$ cat src/rtl/sq_pkg.sv
// Shared types for the store queue: store-type encodings, queue entry layout,
// drain FSM states and the enqueue-time formatting helpers.
package sq_pkg;

  localparam logic [2:0] ST_BYTE = 3'b001;
  localparam logic [2:0] ST_HALF = 3'b010;
  localparam logic [2:0] ST_WORD = 3'b100;

  typedef struct packed {
    logic [29:0] addr;
    logic [3:0]  wmask;
    logic [31:0] wdata;
  } sq_entry_t;

  typedef enum logic {
    SQ_IDLE,
    SQ_REQ
  } sq_state_t;

  function automatic logic [3:0] fmt_mask(input logic [2:0] st_type, input logic [1:0] off);
    case (st_type)
      ST_BYTE: return 4'b0001 << off;
      ST_HALF: return off[1] ? 4'b1100 : 4'b0011;
      ST_WORD: return 4'b1111;
      default: return 4'b0000;
    endcase
  endfunction

  function automatic logic [31:0] fmt_data(input logic [2:0] st_type, input logic [31:0] value);
    case (st_type)
      ST_BYTE: return {4{value[7:0]}};
      ST_HALF: return {2{value[15:0]}};
      default: return value;
    endcase
  endfunction

endpackage

$ cat src/rtl/store_queue_if.sv
// Pipeline store path and D-side write port of the store queue.
// SQ_LOAD_FWD_EN adds the load-conflict lookup signals.
interface store_queue_if;
  logic        st_valid;
  logic        st_ready;
  logic [31:0] st_addr;
  logic [2:0]  st_type;
  logic [31:0] st_value;
  logic        st_misalign;
  logic        mem_req;
  logic [31:0] mem_addr;
  logic [3:0]  mem_wmask;
  logic [31:0] mem_wdata;
  logic        mem_ack;
  logic        sq_empty;
`ifdef SQ_LOAD_FWD_EN
  logic [31:0] ld_addr;
  logic        ld_conflict;
`endif

  modport slave (
    input  st_valid, st_addr, st_type, st_value, mem_ack,
    output st_ready, st_misalign, mem_req, mem_addr, mem_wmask, mem_wdata, sq_empty
`ifdef SQ_LOAD_FWD_EN
    , input ld_addr, output ld_conflict
`endif
  );

  modport master (
    output st_valid, st_addr, st_type, st_value, mem_ack,
    input  st_ready, st_misalign, mem_req, mem_addr, mem_wmask, mem_wdata, sq_empty
`ifdef SQ_LOAD_FWD_EN
    , output ld_addr, input ld_conflict
`endif
  );
endinterface

$ cat src/rtl/sq_fifo.sv
// In-order entry storage for the store queue: circular buffer with count.
// SQ_LOAD_FWD_EN exposes the raw entries and read pointer for the load compare.
module sq_fifo
  import sq_pkg::*;
#(
  parameter int unsigned DEPTH = 4
) (
  input  logic                     clk,
  input  logic                     reset,
  input  logic                     push,
  input  sq_entry_t                push_data,
  input  logic                     pop,
  output sq_entry_t                head,
  output logic [$clog2(DEPTH):0]   count,
  output logic                     full,
  output logic                     empty
`ifdef SQ_LOAD_FWD_EN
  ,
  output sq_entry_t                entries [DEPTH],
  output logic [$clog2(DEPTH)-1:0] rd_ptr
`endif
);
  localparam int unsigned PW = $clog2(DEPTH);
  localparam int unsigned CW = PW + 1;

  sq_entry_t     mem [DEPTH];
  logic [PW-1:0] wr_ptr;
`ifndef SQ_LOAD_FWD_EN
  logic [PW-1:0] rd_ptr;
`else
  assign entries = mem;
`endif

  // Payload storage needs no reset; validity is tracked by count alone.
  always_ff @(posedge clk) begin
    if (push) mem[wr_ptr] <= push_data;
  end

  always_ff @(posedge clk or posedge reset) begin
    if (reset) begin
      wr_ptr <= '0;
      rd_ptr <= '0;
      count  <= '0;
    end else begin
      if (push) wr_ptr <= wr_ptr + PW'(1);
      if (pop)  rd_ptr <= rd_ptr + PW'(1);
      count <= count + CW'(push) - CW'(pop);
    end
  end

  assign head  = mem[rd_ptr];
  assign full  = (count == CW'(DEPTH));
  assign empty = (count == '0);

endmodule

$ cat src/rtl/store_queue.sv
// Store queue: formats committed stores and drains them in order over req/ack.
// Optional feature macro: SQ_LOAD_FWD_EN (load address conflict detection).
module store_queue
  import sq_pkg::*;
#(
  parameter int unsigned DEPTH = 4
) (
  input logic          clk,
  input logic          reset,
  store_queue_if.slave sq
);
  localparam int unsigned PW = $clog2(DEPTH);
  localparam int unsigned CW = PW + 1;

  sq_entry_t     new_entry;
  sq_entry_t     head;
  logic [CW-1:0] count;
  logic [CW-1:0] count_nxt;
  logic          full;
  logic          empty;
  logic          push;
  logic          pop;
  logic          misalign;
  logic          req;
  sq_state_t     state;
  sq_state_t     state_nxt;
`ifdef SQ_LOAD_FWD_EN
  sq_entry_t     entries [DEPTH];
  logic [PW-1:0] rd_ptr;
  logic [PW-1:0] slot;
  logic          ld_hit;
`endif

  assign misalign = sq.st_valid &
                    ((sq.st_type[1] & sq.st_addr[0]) |
                     (sq.st_type[2] & (sq.st_addr[1:0] != 2'b00)));
  assign sq.st_misalign = misalign;
  // Ready depends on registered count only, so an ack never opens a full queue.
  assign sq.st_ready = ~full;
  assign push        = sq.st_valid & ~full & ~misalign;
  assign pop         = (state == SQ_REQ) & sq.mem_ack;
  assign count_nxt   = count + CW'(push) - CW'(pop);

  assign new_entry = '{addr:  sq.st_addr[31:2],
                       wmask: fmt_mask(sq.st_type, sq.st_addr[1:0]),
                       wdata: fmt_data(sq.st_type, sq.st_value)};

  sq_fifo #(
    .DEPTH(DEPTH)
  ) u_fifo (
    .clk      (clk),
    .reset    (reset),
    .push     (push),
    .push_data(new_entry),
    .pop      (pop),
    .head     (head),
    .count    (count),
    .full     (full),
    .empty    (empty)
`ifdef SQ_LOAD_FWD_EN
    ,
    .entries  (entries),
    .rd_ptr   (rd_ptr)
`endif
  );

  always_ff @(posedge clk or posedge reset) begin
    if (reset) state <= SQ_IDLE;
    else       state <= state_nxt;
  end

  // IDLE looks at the post-update count so a store enqueued now is requested next cycle.
  always_comb begin
    state_nxt = state;
    req       = 1'b0;
    case (state)
      SQ_IDLE: if (count_nxt != '0) state_nxt = SQ_REQ;
      SQ_REQ: begin
        req = 1'b1;
        if (pop && (count_nxt == '0)) state_nxt = SQ_IDLE;
      end
      default: state_nxt = SQ_IDLE;
    endcase
  end

  assign sq.mem_req   = req;
  assign sq.mem_addr  = req ? {head.addr, 2'b00} : '0;
  assign sq.mem_wmask = req ? head.wmask : '0;
  assign sq.mem_wdata = req ? head.wdata : '0;
  assign sq.sq_empty  = empty;

`ifdef SQ_LOAD_FWD_EN
  always_comb begin
    ld_hit = 1'b0;
    slot   = '0;
    for (int unsigned i = 0; i < DEPTH; i++) begin
      slot = rd_ptr + PW'(i);
      if ((CW'(i) < count) && (entries[slot].addr == sq.ld_addr[31:2]) &&
          (entries[slot].wmask != '0))
        ld_hit = 1'b1;
    end
  end
  assign sq.ld_conflict = ld_hit;
`endif

endmodule
$ cat src/flat_wrapper.sv
// flat-port wrapper written by rule: the top's interface ports become plain ports
module store_queue_flat import sq_pkg::*;
#(
  parameter int unsigned DEPTH = 4
)
  (clk, reset, sq_st_valid, sq_st_addr, sq_st_type, sq_st_value, sq_mem_ack, sq_st_ready, sq_st_misalign, sq_mem_req, sq_mem_addr, sq_mem_wmask, sq_mem_wdata, sq_sq_empty);
  store_queue_if sq_i ();
  input logic clk;
  input logic reset;
  input wire logic [$bits(sq_i.st_valid)-1:0] sq_st_valid;
  input wire logic [$bits(sq_i.st_addr)-1:0] sq_st_addr;
  input wire logic [$bits(sq_i.st_type)-1:0] sq_st_type;
  input wire logic [$bits(sq_i.st_value)-1:0] sq_st_value;
  input wire logic [$bits(sq_i.mem_ack)-1:0] sq_mem_ack;
  output wire logic [$bits(sq_i.st_ready)-1:0] sq_st_ready;
  output wire logic [$bits(sq_i.st_misalign)-1:0] sq_st_misalign;
  output wire logic [$bits(sq_i.mem_req)-1:0] sq_mem_req;
  output wire logic [$bits(sq_i.mem_addr)-1:0] sq_mem_addr;
  output wire logic [$bits(sq_i.mem_wmask)-1:0] sq_mem_wmask;
  output wire logic [$bits(sq_i.mem_wdata)-1:0] sq_mem_wdata;
  output wire logic [$bits(sq_i.sq_empty)-1:0] sq_sq_empty;
  assign sq_i.st_valid = sq_st_valid;
  assign sq_i.st_addr = sq_st_addr;
  assign sq_i.st_type = sq_st_type;
  assign sq_i.st_value = sq_st_value;
  assign sq_i.mem_ack = sq_mem_ack;
  assign sq_st_ready = sq_i.st_ready;
  assign sq_st_misalign = sq_i.st_misalign;
  assign sq_mem_req = sq_i.mem_req;
  assign sq_mem_addr = sq_i.mem_addr;
  assign sq_mem_wmask = sq_i.mem_wmask;
  assign sq_mem_wdata = sq_i.mem_wdata;
  assign sq_sq_empty = sq_i.sq_empty;
  store_queue #(.DEPTH(DEPTH)) u_core (.clk(clk), .reset(reset), .sq(sq_i));
endmodule
$ cat config.mk
export PLATFORM = asap7
export DESIGN_NAME = store_queue_flat
export DESIGN_NICKNAME = d
export VERILOG_FILES = /design/src/rtl/sq_pkg.sv /design/src/rtl/store_queue_if.sv /design/src/rtl/sq_fifo.sv /design/src/rtl/store_queue.sv /design/src/flat_wrapper.sv
export SDC_FILE = /design/constraint.sdc
export NUM_CORES = 1
export LEC_CHECK = 0
export BUFFER_PORTS_ARGS = -buffer_cell BUFx2_ASAP7_75t_R
export CAP_MARGIN = 20
export CORE_ASPECT_RATIO = 0.8
export CORE_MARGIN = 1
export CORE_UTILIZATION = 35
export CORNER = TC
export DETAILED_ROUTE_END_ITERATION = 6
export PLACE_DENSITY = 0.57
export SETUP_SLACK_MARGIN = 20.0
export SYNTH_ARGS = -nofsm -noshare
export SYNTH_HDL_FRONTEND = slang
export SYNTH_SLANG_ARGS = --single-unit
$ cat constraint.sdc
# times in ps, capacitances in fF
create_clock -name clk -period 350 [get_ports clk]
set_input_delay 0 -clock clk [delete_from_list [all_inputs] [get_ports clk]]
set_output_delay 0 -clock clk [all_outputs]
set_load 2 [all_outputs]
=== After elaboration in Yosys (flattened, before gate mapping) ===
Memories as Yosys holds them, arrays and structs flattened.
Index checks and enable logic that the tools add are counted.

* Input port bits: 71
* Memories: 1
* Output and inout port bits: 72
* RAM bits: 264
* Word-level logic and storage cells: 41
* Register bits: 8

* Bitwise operators: 10
* Eq/ne operators: 4
* Reduce and logical (&&, ||, !) cells: 5
* Mux-type cells: 12
* $add $sub $neg: 4
* Shift-type cells: 1

{| class="wikitable"
|+ Memory list
! memory !! depth !! width !! rd ports !! clocked after memory_dff !! wr ports !! line !! source
|-
| u_core.u_fifo.mem || 4 || 66 || 1 || 0 || 1 || sq_fifo.sv:26 || <nowiki>sq_entry_t mem [DEPTH];</nowiki>
|}

{| class="wikitable"
|+ Operator list
! kind !! count
|-
| 32-bit 2-to-1 mux || 2
|-
| 32-bit one-hot mux with 2 select lines || 1
|-
| 4-bit one-hot mux with 3 select lines || 1
|-
| 4-bit 2-to-1 mux || 2
|-
| 1-bit AND || 6
|-
| 3-bit == test (second input constant) || 2
|-
| 3-bit logical NOT || 2
|-
| 1-bit 2-to-1 mux || 5
|-
| 2-bit by 1-bit adder with 2-bit output (second input constant) || 2
|-
| 1-bit by 2-bit << shifter with 4-bit output (first input constant) || 1
|-
| 3-bit by 1-bit adder with 3-bit output || 1
|-
| 3-bit by 1-bit == test with 1-bit output (second input constant) || 1
|-
| 3-bit by 2-bit == test with 1-bit output (second input constant) || 1
|-
| 1-bit NOT || 3
|-
| 3-bit nonzero test || 1
|-
| 3-bit by 1-bit subtractor with 3-bit output || 1
|-
| 1-bit one-hot mux with 2 select lines || 1
|-
| 2-bit nonzero test || 1
|-
| 1-bit logical AND || 1
|-
| 1-bit bitwise OR || 1
|}

=== Longest topological paths before layout ===
Gate-level depths: netlist (run 1).

* Depth in word-level cells: 12
* Mapped depth: 11
* Mapped depth without buffers: 9

=== Hierarchy ===
Synthesis (run 1) repeated with hierarchy kept, for this count alone.

* Cell total of the unflattened synthesis: 1,726
* Area total of the unflattened synthesis: 203.537 sq um

{| class="wikitable"
|+ Modules (own cells, without submodules)
! module !! instances !! cells each !! area an instance (sq um) !! seq. area each (sq um)
|-
| sq_fifo || 1 || 1,562 || 188.519 || 79.636
|-
| store_queue || 1 || 164 || 15.017 || 0.379
|}

=== Worst setup path after synthesis (run 1) ===
OpenSTA, ideal clock, no wires.

* Path type: input to register
* Start: input port sq_st_type[2]
* End: register u_core.state
* Slack: 9.3 ps
* Stages: 11
* Setup time: 19.0 ps
* Required time: 331.0 ps
* Arrival: 321.8 ps
* Buffers on the path: 2
* Path through: BUFx3 > OA211x2 > NOR2x2 > INVx3 > BUFx2 > OA21x2 > OA21x2 > FAx1 > XNOR2x2 > XNOR2x2 > AO211x2

* Longest elaborated chain between the ends: 11
* Elaborated cells on any way between the ends: 13
* Classes of those cells: 2 x add/sub; 3 x mux; 5 x bitwise; 3 x reduce/logical

{| class="wikitable"
|+ RTL lines
! element !! line !! source
|-
| from (decl) || flat_wrapper.sv:12 || <nowiki>input wire logic [$bits(sq_i.st_type)-1:0] sq_st_type;</nowiki>
|-
| 1-bit AND (*) || store_queue.sv:36 || <nowiki>(sq.st_type[2] & (sq.st_addr[1:0] != 2'b00)));</nowiki>
|-
| 1-bit bitwise OR (*) || store_queue.sv:35 || <nowiki>((sq.st_type[1] & sq.st_addr[0]) |</nowiki>
|-
| 1-bit AND (*) || store_queue.sv:34 || <nowiki>assign misalign = sq.st_valid &</nowiki>
|-
| named net sq_st_misalign || flat_wrapper.sv:16 || <nowiki>output wire logic [$bits(sq_i.st_misalign)-1:0] sq_st_misalign;</nowiki>
|-
| 1-bit NOT (*) || store_queue.sv:40 || <nowiki>assign push = sq.st_valid & ~full & ~misalign;</nowiki>
|-
| 1-bit AND (*) || store_queue.sv:40 ||
|-
| 3-bit by 1-bit adder with 3-bit output (*) || store_queue.sv:42 || <nowiki>assign count_nxt = count + CW'(push) - CW'(pop);</nowiki>
|-
| 3-bit by 1-bit subtractor with 3-bit output (*) || store_queue.sv:42 ||
|-
| named net u_core.count_nxt[2] || store_queue.sv:18 || <nowiki>logic [CW-1:0] count_nxt;</nowiki>
|-
| 3-bit logical NOT || store_queue.sv:80 || <nowiki>if (pop && (count_nxt == '0)) state_nxt = SQ_IDLE;</nowiki>
|-
| 1-bit logical AND || store_queue.sv:80 ||
|-
| 1-bit 2-to-1 mux || store_queue.sv:80 ||
|-
| 1-bit one-hot mux with 2 select lines (*) || store_queue.sv:76 || <nowiki>case (state)</nowiki>
|-
| named net u_core.state_nxt || store_queue.sv:26 || <nowiki>sq_state_t state_nxt;</nowiki>
|-
| to (signal assigned) || store_queue.sv:69 || <nowiki>else state <= state_nxt;</nowiki>
|-
| to (decl) || store_queue.sv:25 || <nowiki>sq_state_t state;</nowiki>
|}

Mark *: on every way through the listed nets, which the timed path passes. The rest lies on a longest branch.
A chain may end at the register's enable or synchronous reset.

=== Final worst setup path (run 1) ===
* Start: register u_core.u_fifo.rd_ptr[0]
* End: output port sq_mem_addr[5]

* Longest elaborated chain between the ends: 2

{| class="wikitable"
|+ RTL lines
! element !! line !! source
|-
| from (decl) || sq_fifo.sv:29 || <nowiki>logic [PW-1:0] rd_ptr;</nowiki>
|-
| from (signal assigned) || sq_fifo.sv:46 || <nowiki>if (pop) rd_ptr <= rd_ptr + PW'(1);</nowiki>
|-
| memory 4 x 66 bit || -- ||
|-
| 32-bit 2-to-1 mux || store_queue.sv:87 || <nowiki>assign sq.mem_addr = req ? {head.addr, 2'b00} : '0;</nowiki>
|-
| to (decl) || flat_wrapper.sv:18 || <nowiki>output wire logic [$bits(sq_i.mem_addr)-1:0] sq_mem_addr;</nowiki>
|}

Every way passes these cells.

==> out/results.tsv, run 1 <==
metric	value	unit
Max Cap Viol	0	
RSZ-0062 raised after global routing	true	
sequential share of power	0.311	
share of post-route cells with drive strength above 1	0.471	
Routed wire per std cell	2.77	um
Slew HR	0.160	
Hold Path Class	input pin to flip-flop	
RD Place Congestion	0.556	
Inserted Diodes	0	
startpoint types	flip-flop	
Starting DRT DRC Count	334	
Final Max Slew Viols	0	
Pre-Repair DR Iteration Count	4	
Worst Clk Skew	6.08	ps
gr ovfl total	0	
CP arrival	349	ps
routed vias/inst	7.79	
Crit path required time	350	ps
Distinct cells, synth	32	
placed inst area	218	um^2
Reg2Reg Capture Point	u_core.state$_DFF_PP0_	
Cells after Synth	1642	
hold_ws	-0.289	ps
crit-path max FO	22	
CTS Buf Count	17	
Worst VDD drop	9.55	mV
failing checks	negative hold slack	
post-synthesis sequential area ratio	0.383	
Detailed Route WL	6050	um
Setup WS post-layout	1.04	ps
fin crit period	349	ps
Die X	29.3	um
total number of H-tree levels	1	
Sw Ratio	0.351	
Final setup viols	0	
final period utilization	0.997	
Hold EP	u_core.u_fifo.mem[1][7]$_DFFE_PP_	
Pint	4270	uW
antenna-violating nets left	0	
initial core utilization	0.354	
Util after Layout	0.436	
largest net degree at the start of global routing	107	
pre-CTS WS	31.5	ps
Mean Syn Cell Area	0.127	um^2
Die H	23.8	um
total track usage	0.0970	
hold depth	5	
number of global-route vias before repair	15400	
DP Wirelength	3050	um
CTS max path bufs	3	
clock power share	0.113	
# port buffers	140	
Synth Warn #	1	
Ports	143	
Power Density	25600	nW/um^2
status	finished with violations	
fmax	2870	MHz
leading cell type in the layout, fill and taps excluded	BUFx2	
asr flop ratio synth	0.0294	
final hold viol count	1	
Yosys reg bits	272	
most frequent cells in the layout	360 x BUFx2, 264 x DFFHQNx1, 241 x AO21x1	
core area	589	um^2
r2r startpoint	u_core.u_fifo.count[0]$_DFF_PP0_	
internal reg-to-reg setup slack	29	ps
worst skew pair latency	87	ps
nets	2043	
Power Total	6570	uW
Crit. End Element	primary output	
hold_sp	sq_st_value[7]	
# clock sinks	272	
P_sw	2310	uW
Root Buffer	BUFx8	
Synth-to-Final Area Change	23.1	%
Setup CP Type	flip-flop to primary output	
post-route DRC violation count	0	
Syn Std Cell Area	209	um^2
vias	17000	
ys flop type	DFFHQNx1	
slew of the pin with the lowest slew margin	269	ps
Comb pwr share	0.576	
clock slew at reported path FFs	19	ps
FF-to-FF path depth	8	
DIE AREA	699	um^2
leakage power	0.216	uW
first-pass GRT wire length	8610	um
CTS tree	done	
floorplan row count	80	
design area	257	um^2
synth_stat cells, drive strengths merged (2+ instances only):
library cell	instances	share of area
AND2	5	0.0021
AND3	46	0.019
AND4	84	0.041
AO21	241	0.10
AO31	48	0.054
AOI21	58	0.032
BUF	161	0.057
DFFASRHQN	8	0.015
DFFHQN	264	0.37
INV	227	0.048
NAND2	136	0.057
NOR2	5	0.0024
OA21	149	0.073
OA211	143	0.080
OA22	8	0.0056
OA31	24	0.025
OR2	2	0.00084
OR3	5	0.0021
OR4	14	0.0068
XNOR2	7	0.0054
timing repair:
action,4_1_cts,5_1_grt
pin swaps,5,45
endpoints found under the setup margin,66,66
setup buffers,5,9
cloned,5,21
hold buffers,248,0
resized for setup,32,128
hold endpoints to repair,278,0
metal layers:
metal  GRT usage  wire length (um)  up-vias
M3         0.196              2830     1005
M4        0.0189               588      155
M5        0.0165               183        2
M6     0.0000874                 0        2
M2         0.239              2440     9501
M1             -                 -     6338
M7      0.000485                 3        -
worst max path at each step:
stage	startpoint	endpoint	slack, ps	depth (start not counted)
3_3_place_gp	u_core.u_fifo.count[0]$_DFF_PP0_	u_core.state$_DFF_PP0_	32	8
4_1_cts	u_core.u_fifo.rd_ptr[0]$_DFFE_PP0P_	sq_mem_addr[9]	11	6
3_5_place_dp	u_core.u_fifo.count[0]$_DFF_PP0_	u_core.state$_DFF_PP0_	32	8
2_1_floorplan	u_core.u_fifo.count[1]$_DFF_PP0_	u_core.state$_DFF_PP0_	21	8
5_1_grt	u_core.u_fifo.rd_ptr[0]$_DFFE_PP0P_	sq_mem_addr[5]	-9	7
6_report	u_core.u_fifo.rd_ptr[0]$_DFFE_PP0P_	sq_mem_addr[5]	1	7
cell families (layout without fill, tap and decap cells):
group,count (synthesis),in the layout,synth area share
compound gates,674,674,0.373
simple gates,298,298,0.132
flops,272,272,0.383
fa+ha+maj,1,1,0.000978
other cells,2,10,0.000419
buf+inv,388,720,0.105
xor+xnor,7,7,0.00538
critical path, cell delays in order, from the launching register on:
cell and delay (ps):
DFFASRHQNx1 65, BUFx6f 27, BUFx6f 18, BUFx24 26, NAND2x1 28, OA211x2 30
OA21x2 23, BUFx2 22
registers in the layout (all words and copies together) (netlist names):
name	count
u_core.state	1
u_core.u_fifo.rd_ptr	2
u_core.u_fifo.count	3
u_core.u_fifo.wr_ptr	2
u_core.u_fifo.mem	264
power by group through the flow:
stage | sequential, uW | combinational, uW | clock [uW]
CTS | 2030 | 3330 | 749
finish | 2040 | 3790 | 743
detailed placement | 2050 | 3080 | 0
global route | 2070 | 3960 | 776
global placement | 2050 | 3070 | 0
floorplan | 2030 | 2500 | 0
final cells by class:
type                            instances  area [um^2]
Inverter                              227         10.0
Fill cell                            2944          332
Timing Repair Buffer                  462         43.8
Timing Repair inverter                  1       0.0583
Clock buffer                           26         6.52
Tie cell                               10        0.437
Multi-Input combinational cell        980          110
Sequential cell                       272         80.0
Tap cell                              201         5.86
Clock inverter                          4        0.612
stage by stage:
stage | TNS, ps | instances
after global placement | 0 | 1865
after global routing | -112 | 2183
after floorplan | 0 | 1650
after detailed placement | 0 | 1865
after CTS | 0 | 2153
final | 0 | 2183
Power figures use the tool's default switching activity.
==> run 2, diff against run 1 <==
--- a/config.mk
+++ b/config.mk
@@ -13,7 +13,7 @@
 export CORNER = TC
 export DETAILED_ROUTE_END_ITERATION = 6
 export PLACE_DENSITY = 0.57
-export SETUP_SLACK_MARGIN = 20.0
+export SETUP_SLACK_MARGIN = 50.0
 export SYNTH_ARGS = -nofsm -noshare
 export SYNTH_HDL_FRONTEND = slang
 export SYNTH_SLANG_ARGS = --single-unit
==> run 2 against run 1 <==
Against the previous run: the run now ends clean; die area stayed put; worst hold slack improved by 4.1 ps; total power down 3.0%; clock skew grew 0.88 ps; combinational power decreased by 3%; non-clock buffer count fell by 20; clock power decreased by 12%; critical path depth down 1; first-iteration DRC count down 7.5%; via count decreased by 0.44%; worst setup slack better by 18 ps; global-route usage is 0.22 points higher; critical path type unchanged; largest cell class unchanged; highest routed layer unchanged.
==> out/results.tsv, run 2 (synthesized netlist as in run 1, its figures left out) <==
metric	value	unit	change
pre-CTS WS	25.1	ps	was 31.5 ps
startpoint types	flip-flop		unchanged
CTS max path bufs	3		unchanged
P_sw	2270	uW	was 2310 uW
DIE AREA	699	um^2	unchanged
Sw Ratio	0.356		was 0.351
FF-to-FF path depth	6		was 8
total number of H-tree levels	1		unchanged
Comb pwr share	0.575		was 0.576
sequential share of power	0.321		was 0.311
Final Max Slew Viols	0		unchanged
Worst VDD drop	9.95	mV	was 9.55 mV
Starting DRT DRC Count	309		was 334
gr ovfl total	0		unchanged
RD Place Congestion	0.558		was 0.556
nets	2023		was 2043
routed vias/inst	7.85		was 7.79
leakage power	0.212	uW	was 0.216 uW
CP arrival	331	ps	was 349 ps
largest register by flop count	u_core.u_fifo.mem		unchanged
Hold Path Class	input pin to asynchronous set/reset pin		was input pin to flip-flop
clock power share	0.103		was 0.113
final hold viol count	0		was 1
Synth-to-Final Area Change	21.4	%	was 23.1%
DP Wirelength	3190	um	was 3050 um
Die X	29.3	um	unchanged
CTS Buf Count	17		unchanged
Crit. End Element	primary output		unchanged
initial core utilization	0.354		unchanged
Regs by FF count	u_core.u_fifo.mem (264), u_core.u_fifo.count (3)		unchanged
status	completed		was finished with violations
vias	16900		was 17000
max reg flops	264		unchanged
Util after Layout	0.430		was 0.436
crit-path max FO	25		was 22
core area	589	um^2	unchanged
Ports	143		unchanged
setup TNS	0	ps	unchanged
final period utilization	0.946		was 0.997
number of global-route vias before repair	15500		was 15400
internal reg-to-reg setup slack	44	ps	was 29 ps
Inserted Diodes	0		unchanged
floorplan row count	80		unchanged
most frequent cells in the layout	335 x BUFx2, 264 x DFFHQNx1, 241 x AO21x1		was 360 x BUFx2, 264 x DFFHQNx1, 241 x AO21x1
Die H	23.8	um	unchanged
worst skew pair latency	85	ps	was 87 ps
slew of the pin with the lowest slew margin	194	ps	was 269 ps
antenna-violating nets left	0		unchanged
Detailed Route WL	6010	um	was 6050 um
M4 WL	522	um	was 588 um
Setup crit start	u_core.u_fifo.rd_ptr[0]$_DFFE_PP0P_		unchanged
Setup CP Type	flip-flop to primary output		unchanged
Worst Clk Skew	6.96	ps	was 6.08 ps
Power Total	6380	uW	was 6570 uW
Power Density	25200	nW/um^2	was 25600 nW/um^2
CTS tree	done		unchanged
largest net degree at the start of global routing	79		was 107
Pre-Repair DR Iteration Count	4		unchanged
Slew HR	0.394		was 0.160
leading cell type in the layout, fill and taps excluded	BUFx2		unchanged
fin crit period	331	ps	was 349 ps
fmax	3020	MHz	was 2870 MHz
r2r startpoint	u_core.u_fifo.count[0]$_DFF_PP0_		unchanged
total track usage	0.0992		was 0.0970
# port buffers	140		unchanged
Final setup viols	0		unchanged
M3 WL	2850	um	was 2830 um
Reg2Reg Capture Point	u_core.u_fifo.mem[1][41]$_DFFE_PP_		was u_core.state$_DFF_PP0_
RSZ-0062 raised after global routing	true		unchanged
Crit path required time	350	ps	about the same
clock slew at reported path FFs	16	ps	was 19 ps
Max Cap Viol	0		unchanged
Routed wire per std cell	2.79	um	was 2.77 um
# clock sinks	272		unchanged
Setup WS post-layout	19.1	ps	was 1.04 ps
wl on M2	2460	um	was 2440 um
Worst Setup EP	sq_mem_wdata[29]		was sq_mem_addr[5]
Filler Cell Count	2856		was 2944
first-pass GRT wire length	8780	um	was 8610 um
share of post-route cells with drive strength above 1	0.467		was 0.471
post-route DRC violation count	0		unchanged
Root Buffer	BUFx8		unchanged
Pint	4100	uW	was 4270 uW
-- run 2: through the flow --
step / hold WS, ps / cells / area (um^2)
after floorplan: -4.42 / 1650 / 209
after CTS: 0.114 / 2143 / 250
final: 3.81 / 2157 / 253
after global placement: 21.4 / 1873 / 219
after detailed placement: 21.3 / 1873 / 219
after global routing: 1.07 / 2157 / 253
-- run 2: layout make-up --
type	instances	area, um^2	area share
Timing Repair Buffer	442	41.3	0.163
Multi-Input combinational cell	980	110	0.434
Inverter	227	10.0	0.0396
Sequential cell	272	80.0	0.316
Clock buffer	23	5.58	0.0220
Timing Repair inverter	1	0.0583	0.000230
Clock inverter	1	0.102	0.000403
Tie cell	10	0.437	0.00173
Tap cell	201	5.86	0.0231
-- run 2: repair_timing --
action | in CTS | in global routing
cloned | 17 | 8
hold endpoints to repair | 277 | 0
setup endpoints to repair | 108 | 72
hold buffers | 216 | 0
gates resized for setup | 99 | 29
pin swaps | 46 | 6
setup buffers | 13 | 6
-- run 2: metal layers --
metal  part of all wire  vias up  global-route usage
M7              0.00083        -            0.000728
M1                    -     6292                   -
M4                0.087      141              0.0168
M3                 0.47     1012               0.204
M5                0.028        4              0.0166
M6                    0        2                   0
M2                 0.41     9477               0.243
-- run 2: how the worst min path moves through the flow --
| stage | endpoint | slack, ps |
|---|---|---|
| finish | u_core.u_fifo.wr_ptr[0]$_DFFE_PP0P_ | 4 |
| global route | u_core.u_fifo.mem[3][59]$_DFFE_PP_ | 1 |
| CTS | u_core.u_fifo.mem[2][34]$_DFFE_PP_ | 0.1 |
| detailed placement | u_core.u_fifo.count[0]$_DFF_PP0_ | 21 |
| global placement | u_core.u_fifo.count[0]$_DFF_PP0_ | 21 |
| floorplan | u_core.state$_DFF_PP0_ | -4 |
-- run 2: critical path: stages (launching register included) --
cell and delay, ps:
DFFASRHQNx1 66, BUFx6f 32, BUFx16f 34, NAND2x1 13, OA211x2 36, OA21x2 28, BUFx2 24
-- run 2: power by group through the flow --
stage               clock network (uW)  logic [uW]  registers [uW]
global route                       689        3830            2070
detailed placement                   0        3090            2050
floorplan                            0        2500            2030
finish                             657        3670            2050
global placement                     0        3080            2050
CTS                                663        3550            2050
==> run 3, diff against run 2 <==
--- a/config.mk
+++ b/config.mk
@@ -12,8 +12,10 @@
 export CORE_UTILIZATION = 35
 export CORNER = TC
 export DETAILED_ROUTE_END_ITERATION = 6
-export PLACE_DENSITY = 0.57
+export PLACE_DENSITY = 0.58
 export SETUP_SLACK_MARGIN = 50.0
 export SYNTH_ARGS = -nofsm -noshare
 export SYNTH_HDL_FRONTEND = slang
+export SYNTH_HIERARCHICAL = 1
+export SYNTH_MINIMUM_KEEP_SIZE = 0
 export SYNTH_SLANG_ARGS = --single-unit
==> run 3 against run 2 <==
Against the previous run: non-clock buffer count shrank 9; critical endpoint is now sq_mem_wdata[12]; maximum frequency decreased by 4.2%; global-route usage shrank 0.29 points.
==> out/results.tsv, run 3 <==
metric	value	unit	change
status	completed		unchanged
Pre-Repair DR Iteration Count	5		was 4
share of post-route cells with drive strength above 1	0.435		was 0.467
leading cell type in the layout, fill and taps excluded	INVx1		was BUFx2
Synth Warn #	34		was 1
Syn Std Cell Area	204	um^2	was 209 um^2
Comb pwr share	0.569		was 0.575
internal reg-to-reg setup slack	7	ps	was 44 ps
fmax	2900	MHz	was 3020 MHz
core area	574	um^2	was 589 um^2
max incr delay on CP	72	ps	was 66 ps
Cells after Synth	1726		was 1642
top-count cell post-synth	INVx1		was DFFHQNx1
Max Cap Viol	0		unchanged
# port buffers	140		unchanged
Distinct cells, synth	38		was 32
Synth-to-Final Area Change	25.1	%	was 21.4%
Setup WS post-layout	4.61	ps	was 19.1 ps
Mean Syn Cell Area	0.118	um^2	was 0.127 um^2
post-synthesis sequential area ratio	0.393		was 0.383
largest register by flop count	u_core/u_fifo/mem		was u_core.u_fifo.mem
Slew HR	0.145		was 0.394
Crit. End Element	primary output		unchanged
vias	16600		was 16900
routed vias/inst	7.42		was 7.85
CTS tree	done		unchanged
RSZ-0062 raised after global routing	true		unchanged
final period utilization	0.987		was 0.946
P_sw	2220	uW	was 2270 uW
FF-to-FF path depth	11		was 6
initial core utilization	0.355		was 0.354
total number of H-tree levels	1		unchanged
ys flop type	DFFHQNx1		unchanged
Yosys reg bits	272		unchanged
RD Place Congestion	0.555		was 0.558
slew of the pin with the lowest slew margin	274	ps	was 194 ps
Worst Clk Skew	8.31	ps	was 6.96 ps
asr flop ratio synth	0.0294		unchanged
Cell Count Post-Placement	1965		was 1873
DIE AREA	683	um^2	was 699 um^2
Regs by FF count	u_core/u_fifo/mem (264), u_core/u_fifo/count (3)		was u_core.u_fifo.mem (264), u_core.u_fifo.count (3)
Pint	4170	uW	was 4100 uW
crit path cell chain	BUFx6f, BUFx12f, BUFx16f, OA211x2, AO21x1, AND2x2, BUFx3		was BUFx6f, BUFx16f, NAND2x1, OA211x2, OA21x2, BUFx2
Filler Cell Count	2859		was 2856
total track usage	0.0964		was 0.0992
Final setup viols	0		unchanged
largest net degree at the start of global routing	123		was 79
slowest stage cell, crit path	DFFASRHQNx1		unchanged
most frequent cells in the layout	279 x INVx1, 264 x DFFHQNx1, 246 x BUFx2		was 335 x BUFx2, 264 x DFFHQNx1, 241 x AO21x1
Inserted Diodes	0		unchanged
top-area cell type share of the netlist area	0.378		was 0.369
commonest cells in the netlist	281 x INVx1, 264 x DFFHQNx1, 241 x AO21x1		was 264 x DFFHQNx1, 241 x AO21x1, 225 x INVx1
sequential share of power	0.318		was 0.321
Crit path required time	350	ps	about the same
Util after Layout	0.444		was 0.430
max reg flops	264		unchanged
DP Wirelength	3120	um	was 3190 um
Setup CP Type	flip-flop to primary output		unchanged
clock power share	0.113		was 0.103
number of global-route vias before repair	14800		was 15500
Hold Path Class	input pin to flip-flop		was input pin to asynchronous set/reset pin
hold_sp	sq_st_value[1]		
fin crit period	345	ps	was 331 ps
nets	2105		was 2023
Die X	29.0	um	was 29.3 um
Ports	143		unchanged
final hold viol count	0		unchanged
hold depth	5		
Reg2Reg Capture Point	u_core/u_fifo/mem[0][6]$_DFFE_PP_		was u_core.u_fifo.mem[1][41]$_DFFE_PP_
Root Buffer	BUFx8		unchanged
first-pass GRT wire length	8370	um	was 8780 um
CTS Buf Count	17		unchanged
r2r startpoint	u_core/u_fifo/count[2]$_DFF_PP0_		was u_core.u_fifo.count[0]$_DFF_PP0_
leading area contributor after synthesis	DFFHQNx1		unchanged
post-route DRC violation count	0		unchanged
CTS max path bufs	3		unchanged
fin cells	2241		was 2157
worst skew pair latency	87	ps	was 85 ps
clock slew at reported path FFs	15	ps	was 16 ps
Worst VDD drop	8.46	mV	was 9.95 mV
leakage power	0.249	uW	was 0.212 uW
Detailed Route WL	6130	um	was 6010 um
Routed wire per std cell	2.73	um	was 2.79 um
floorplan row count	79		was 80
gr ovfl total	0		unchanged
pre-CTS WS	7.65	ps	was 25.1 ps
crit-path max FO	6		was 25
Final Max Slew Viols	0		unchanged
antenna-violating nets left	0		unchanged
hold_ws	5.24	ps	was 3.81 ps
# clock sinks	272		unchanged
Power Density	25100	nW/um^2	was 25200 nW/um^2
Die H	23.6	um	was 23.8 um
Sw Ratio	0.348		was 0.356
startpoint types	flip-flop		unchanged
Starting DRT DRC Count	356		was 309
Hold EP	u_core/u_fifo/mem[1][1]$_DFFE_PP_		
ranking of synthesized cells by area	DFFHQNx1 38%, AO21x1 10%, OA21x2 6.8%, AND2x2 6.1%, INVx1 6.0%		was DFFHQNx1 37%, AO21x1 10%, OA211x2 8.0%, OA21x2 7.3%, NAND2x1 5.7%
CP arrival	345	ps	was 331 ps
-- run 3: power groups by stage --
stage	Sequential (uW)	Combinational (uW)	Clock [uW]
global placement	2040	2880	0
finish	2030	3640	720
detailed placement	2050	2890	0
global route	2050	3790	746
floorplan	2020	2480	0
CTS	2020	3160	719
-- run 3: per-layer routing --
metal  wire [um]  vias up  global-route usage
M7             0        -                   0
M6             0        0                   0
M5           198        0              0.0173
M4           600      160              0.0251
M3          2790     1121               0.187
M2          2530     9059               0.240
M1             -     6291                   -
-- run 3: cell type report --
class	count	area (um^2)	share of cell area
clock buffer	28	6.52	0.0256
clock inverter	1	0.102	0.000401
inverter	284	12.6	0.0494
multi-input combinational	1014	99.7	0.391
sequential	272	80.0	0.314
tap	198	5.77	0.0227
tie	10	0.437	0.00172
timing repair buffer	433	49.5	0.194
timing repair inverter	1	0.0583	0.000229
-- run 3: worst max path at each step --
stage	start	end	slack (ps)
floorplan	u_core/u_fifo/count[2]$_DFF_PP0_	u_core/u_fifo/count[2]$_DFF_PP0_	-35
global placement	u_core/u_fifo/count[2]$_DFF_PP0_	u_core/u_fifo/mem[3][6]$_DFFE_PP_	10
detailed placement	u_core/u_fifo/count[2]$_DFF_PP0_	u_core/u_fifo/mem[3][4]$_DFFE_PP_	8
CTS	u_core/u_fifo/rd_ptr[0]$_DFFE_PP0P_	sq_mem_addr[24]	7
global route	u_core/u_fifo/rd_ptr[0]$_DFFE_PP0P_	sq_mem_wdata[23]	-4
finish	u_core/u_fifo/rd_ptr[0]$_DFFE_PP0P_	sq_mem_wdata[12]	5
-- run 3: per-stage QoR --
stage | TNS [ps] | power [uW] | area (um^2)
floorplan | -34.7 | 4500 | 206
global placement | 0 | 4920 | 212
finish | 0 | 6390 | 255
global route | -31.1 | 6590 | 255
CTS | 0 | 5900 | 236
detailed placement | 0 | 4930 | 212
-- run 3: timing repair --
| item | 4_1_cts | 5_1_grt |
|---|---|---|
| cloned | 16 | 35 |
| hold buffers | 158 | 1 |
| setup buffers | 12 | 25 |
| setup endpoints to repair | 322 | 325 |
| pin swaps | 1 | 92 |
| hold endpoints to repair | 261 | 1 |
| resized for setup | 65 | 260 |
-- run 3: logic make-up (layout without fill, tap and decap cells) --
| logic type | count (synthesis) | count (layout) | synth area share |
|---|---|---|---|
| buf+inv | 438 | 747 | 0.130 |
| simple gates | 507 | 508 | 0.230 |
| flops | 272 | 272 | 0.393 |
| xor+xnor | 8 | 8 | 0.00638 |
| compound gates | 497 | 497 | 0.239 |
| other cells | 3 | 10 | 0.000645 |
| fa+ha+maj | 1 | 1 | 0.00100 |
-- run 3: critical path: cells and delay by family, from the launching register on --
family / cells / cell delay, ps
AOI/OAI and AO/OA: 2 / 57
and+or+nand+nor: 1 / 22
buffers and inverters: 4 / 102
DFF: 1 / 72
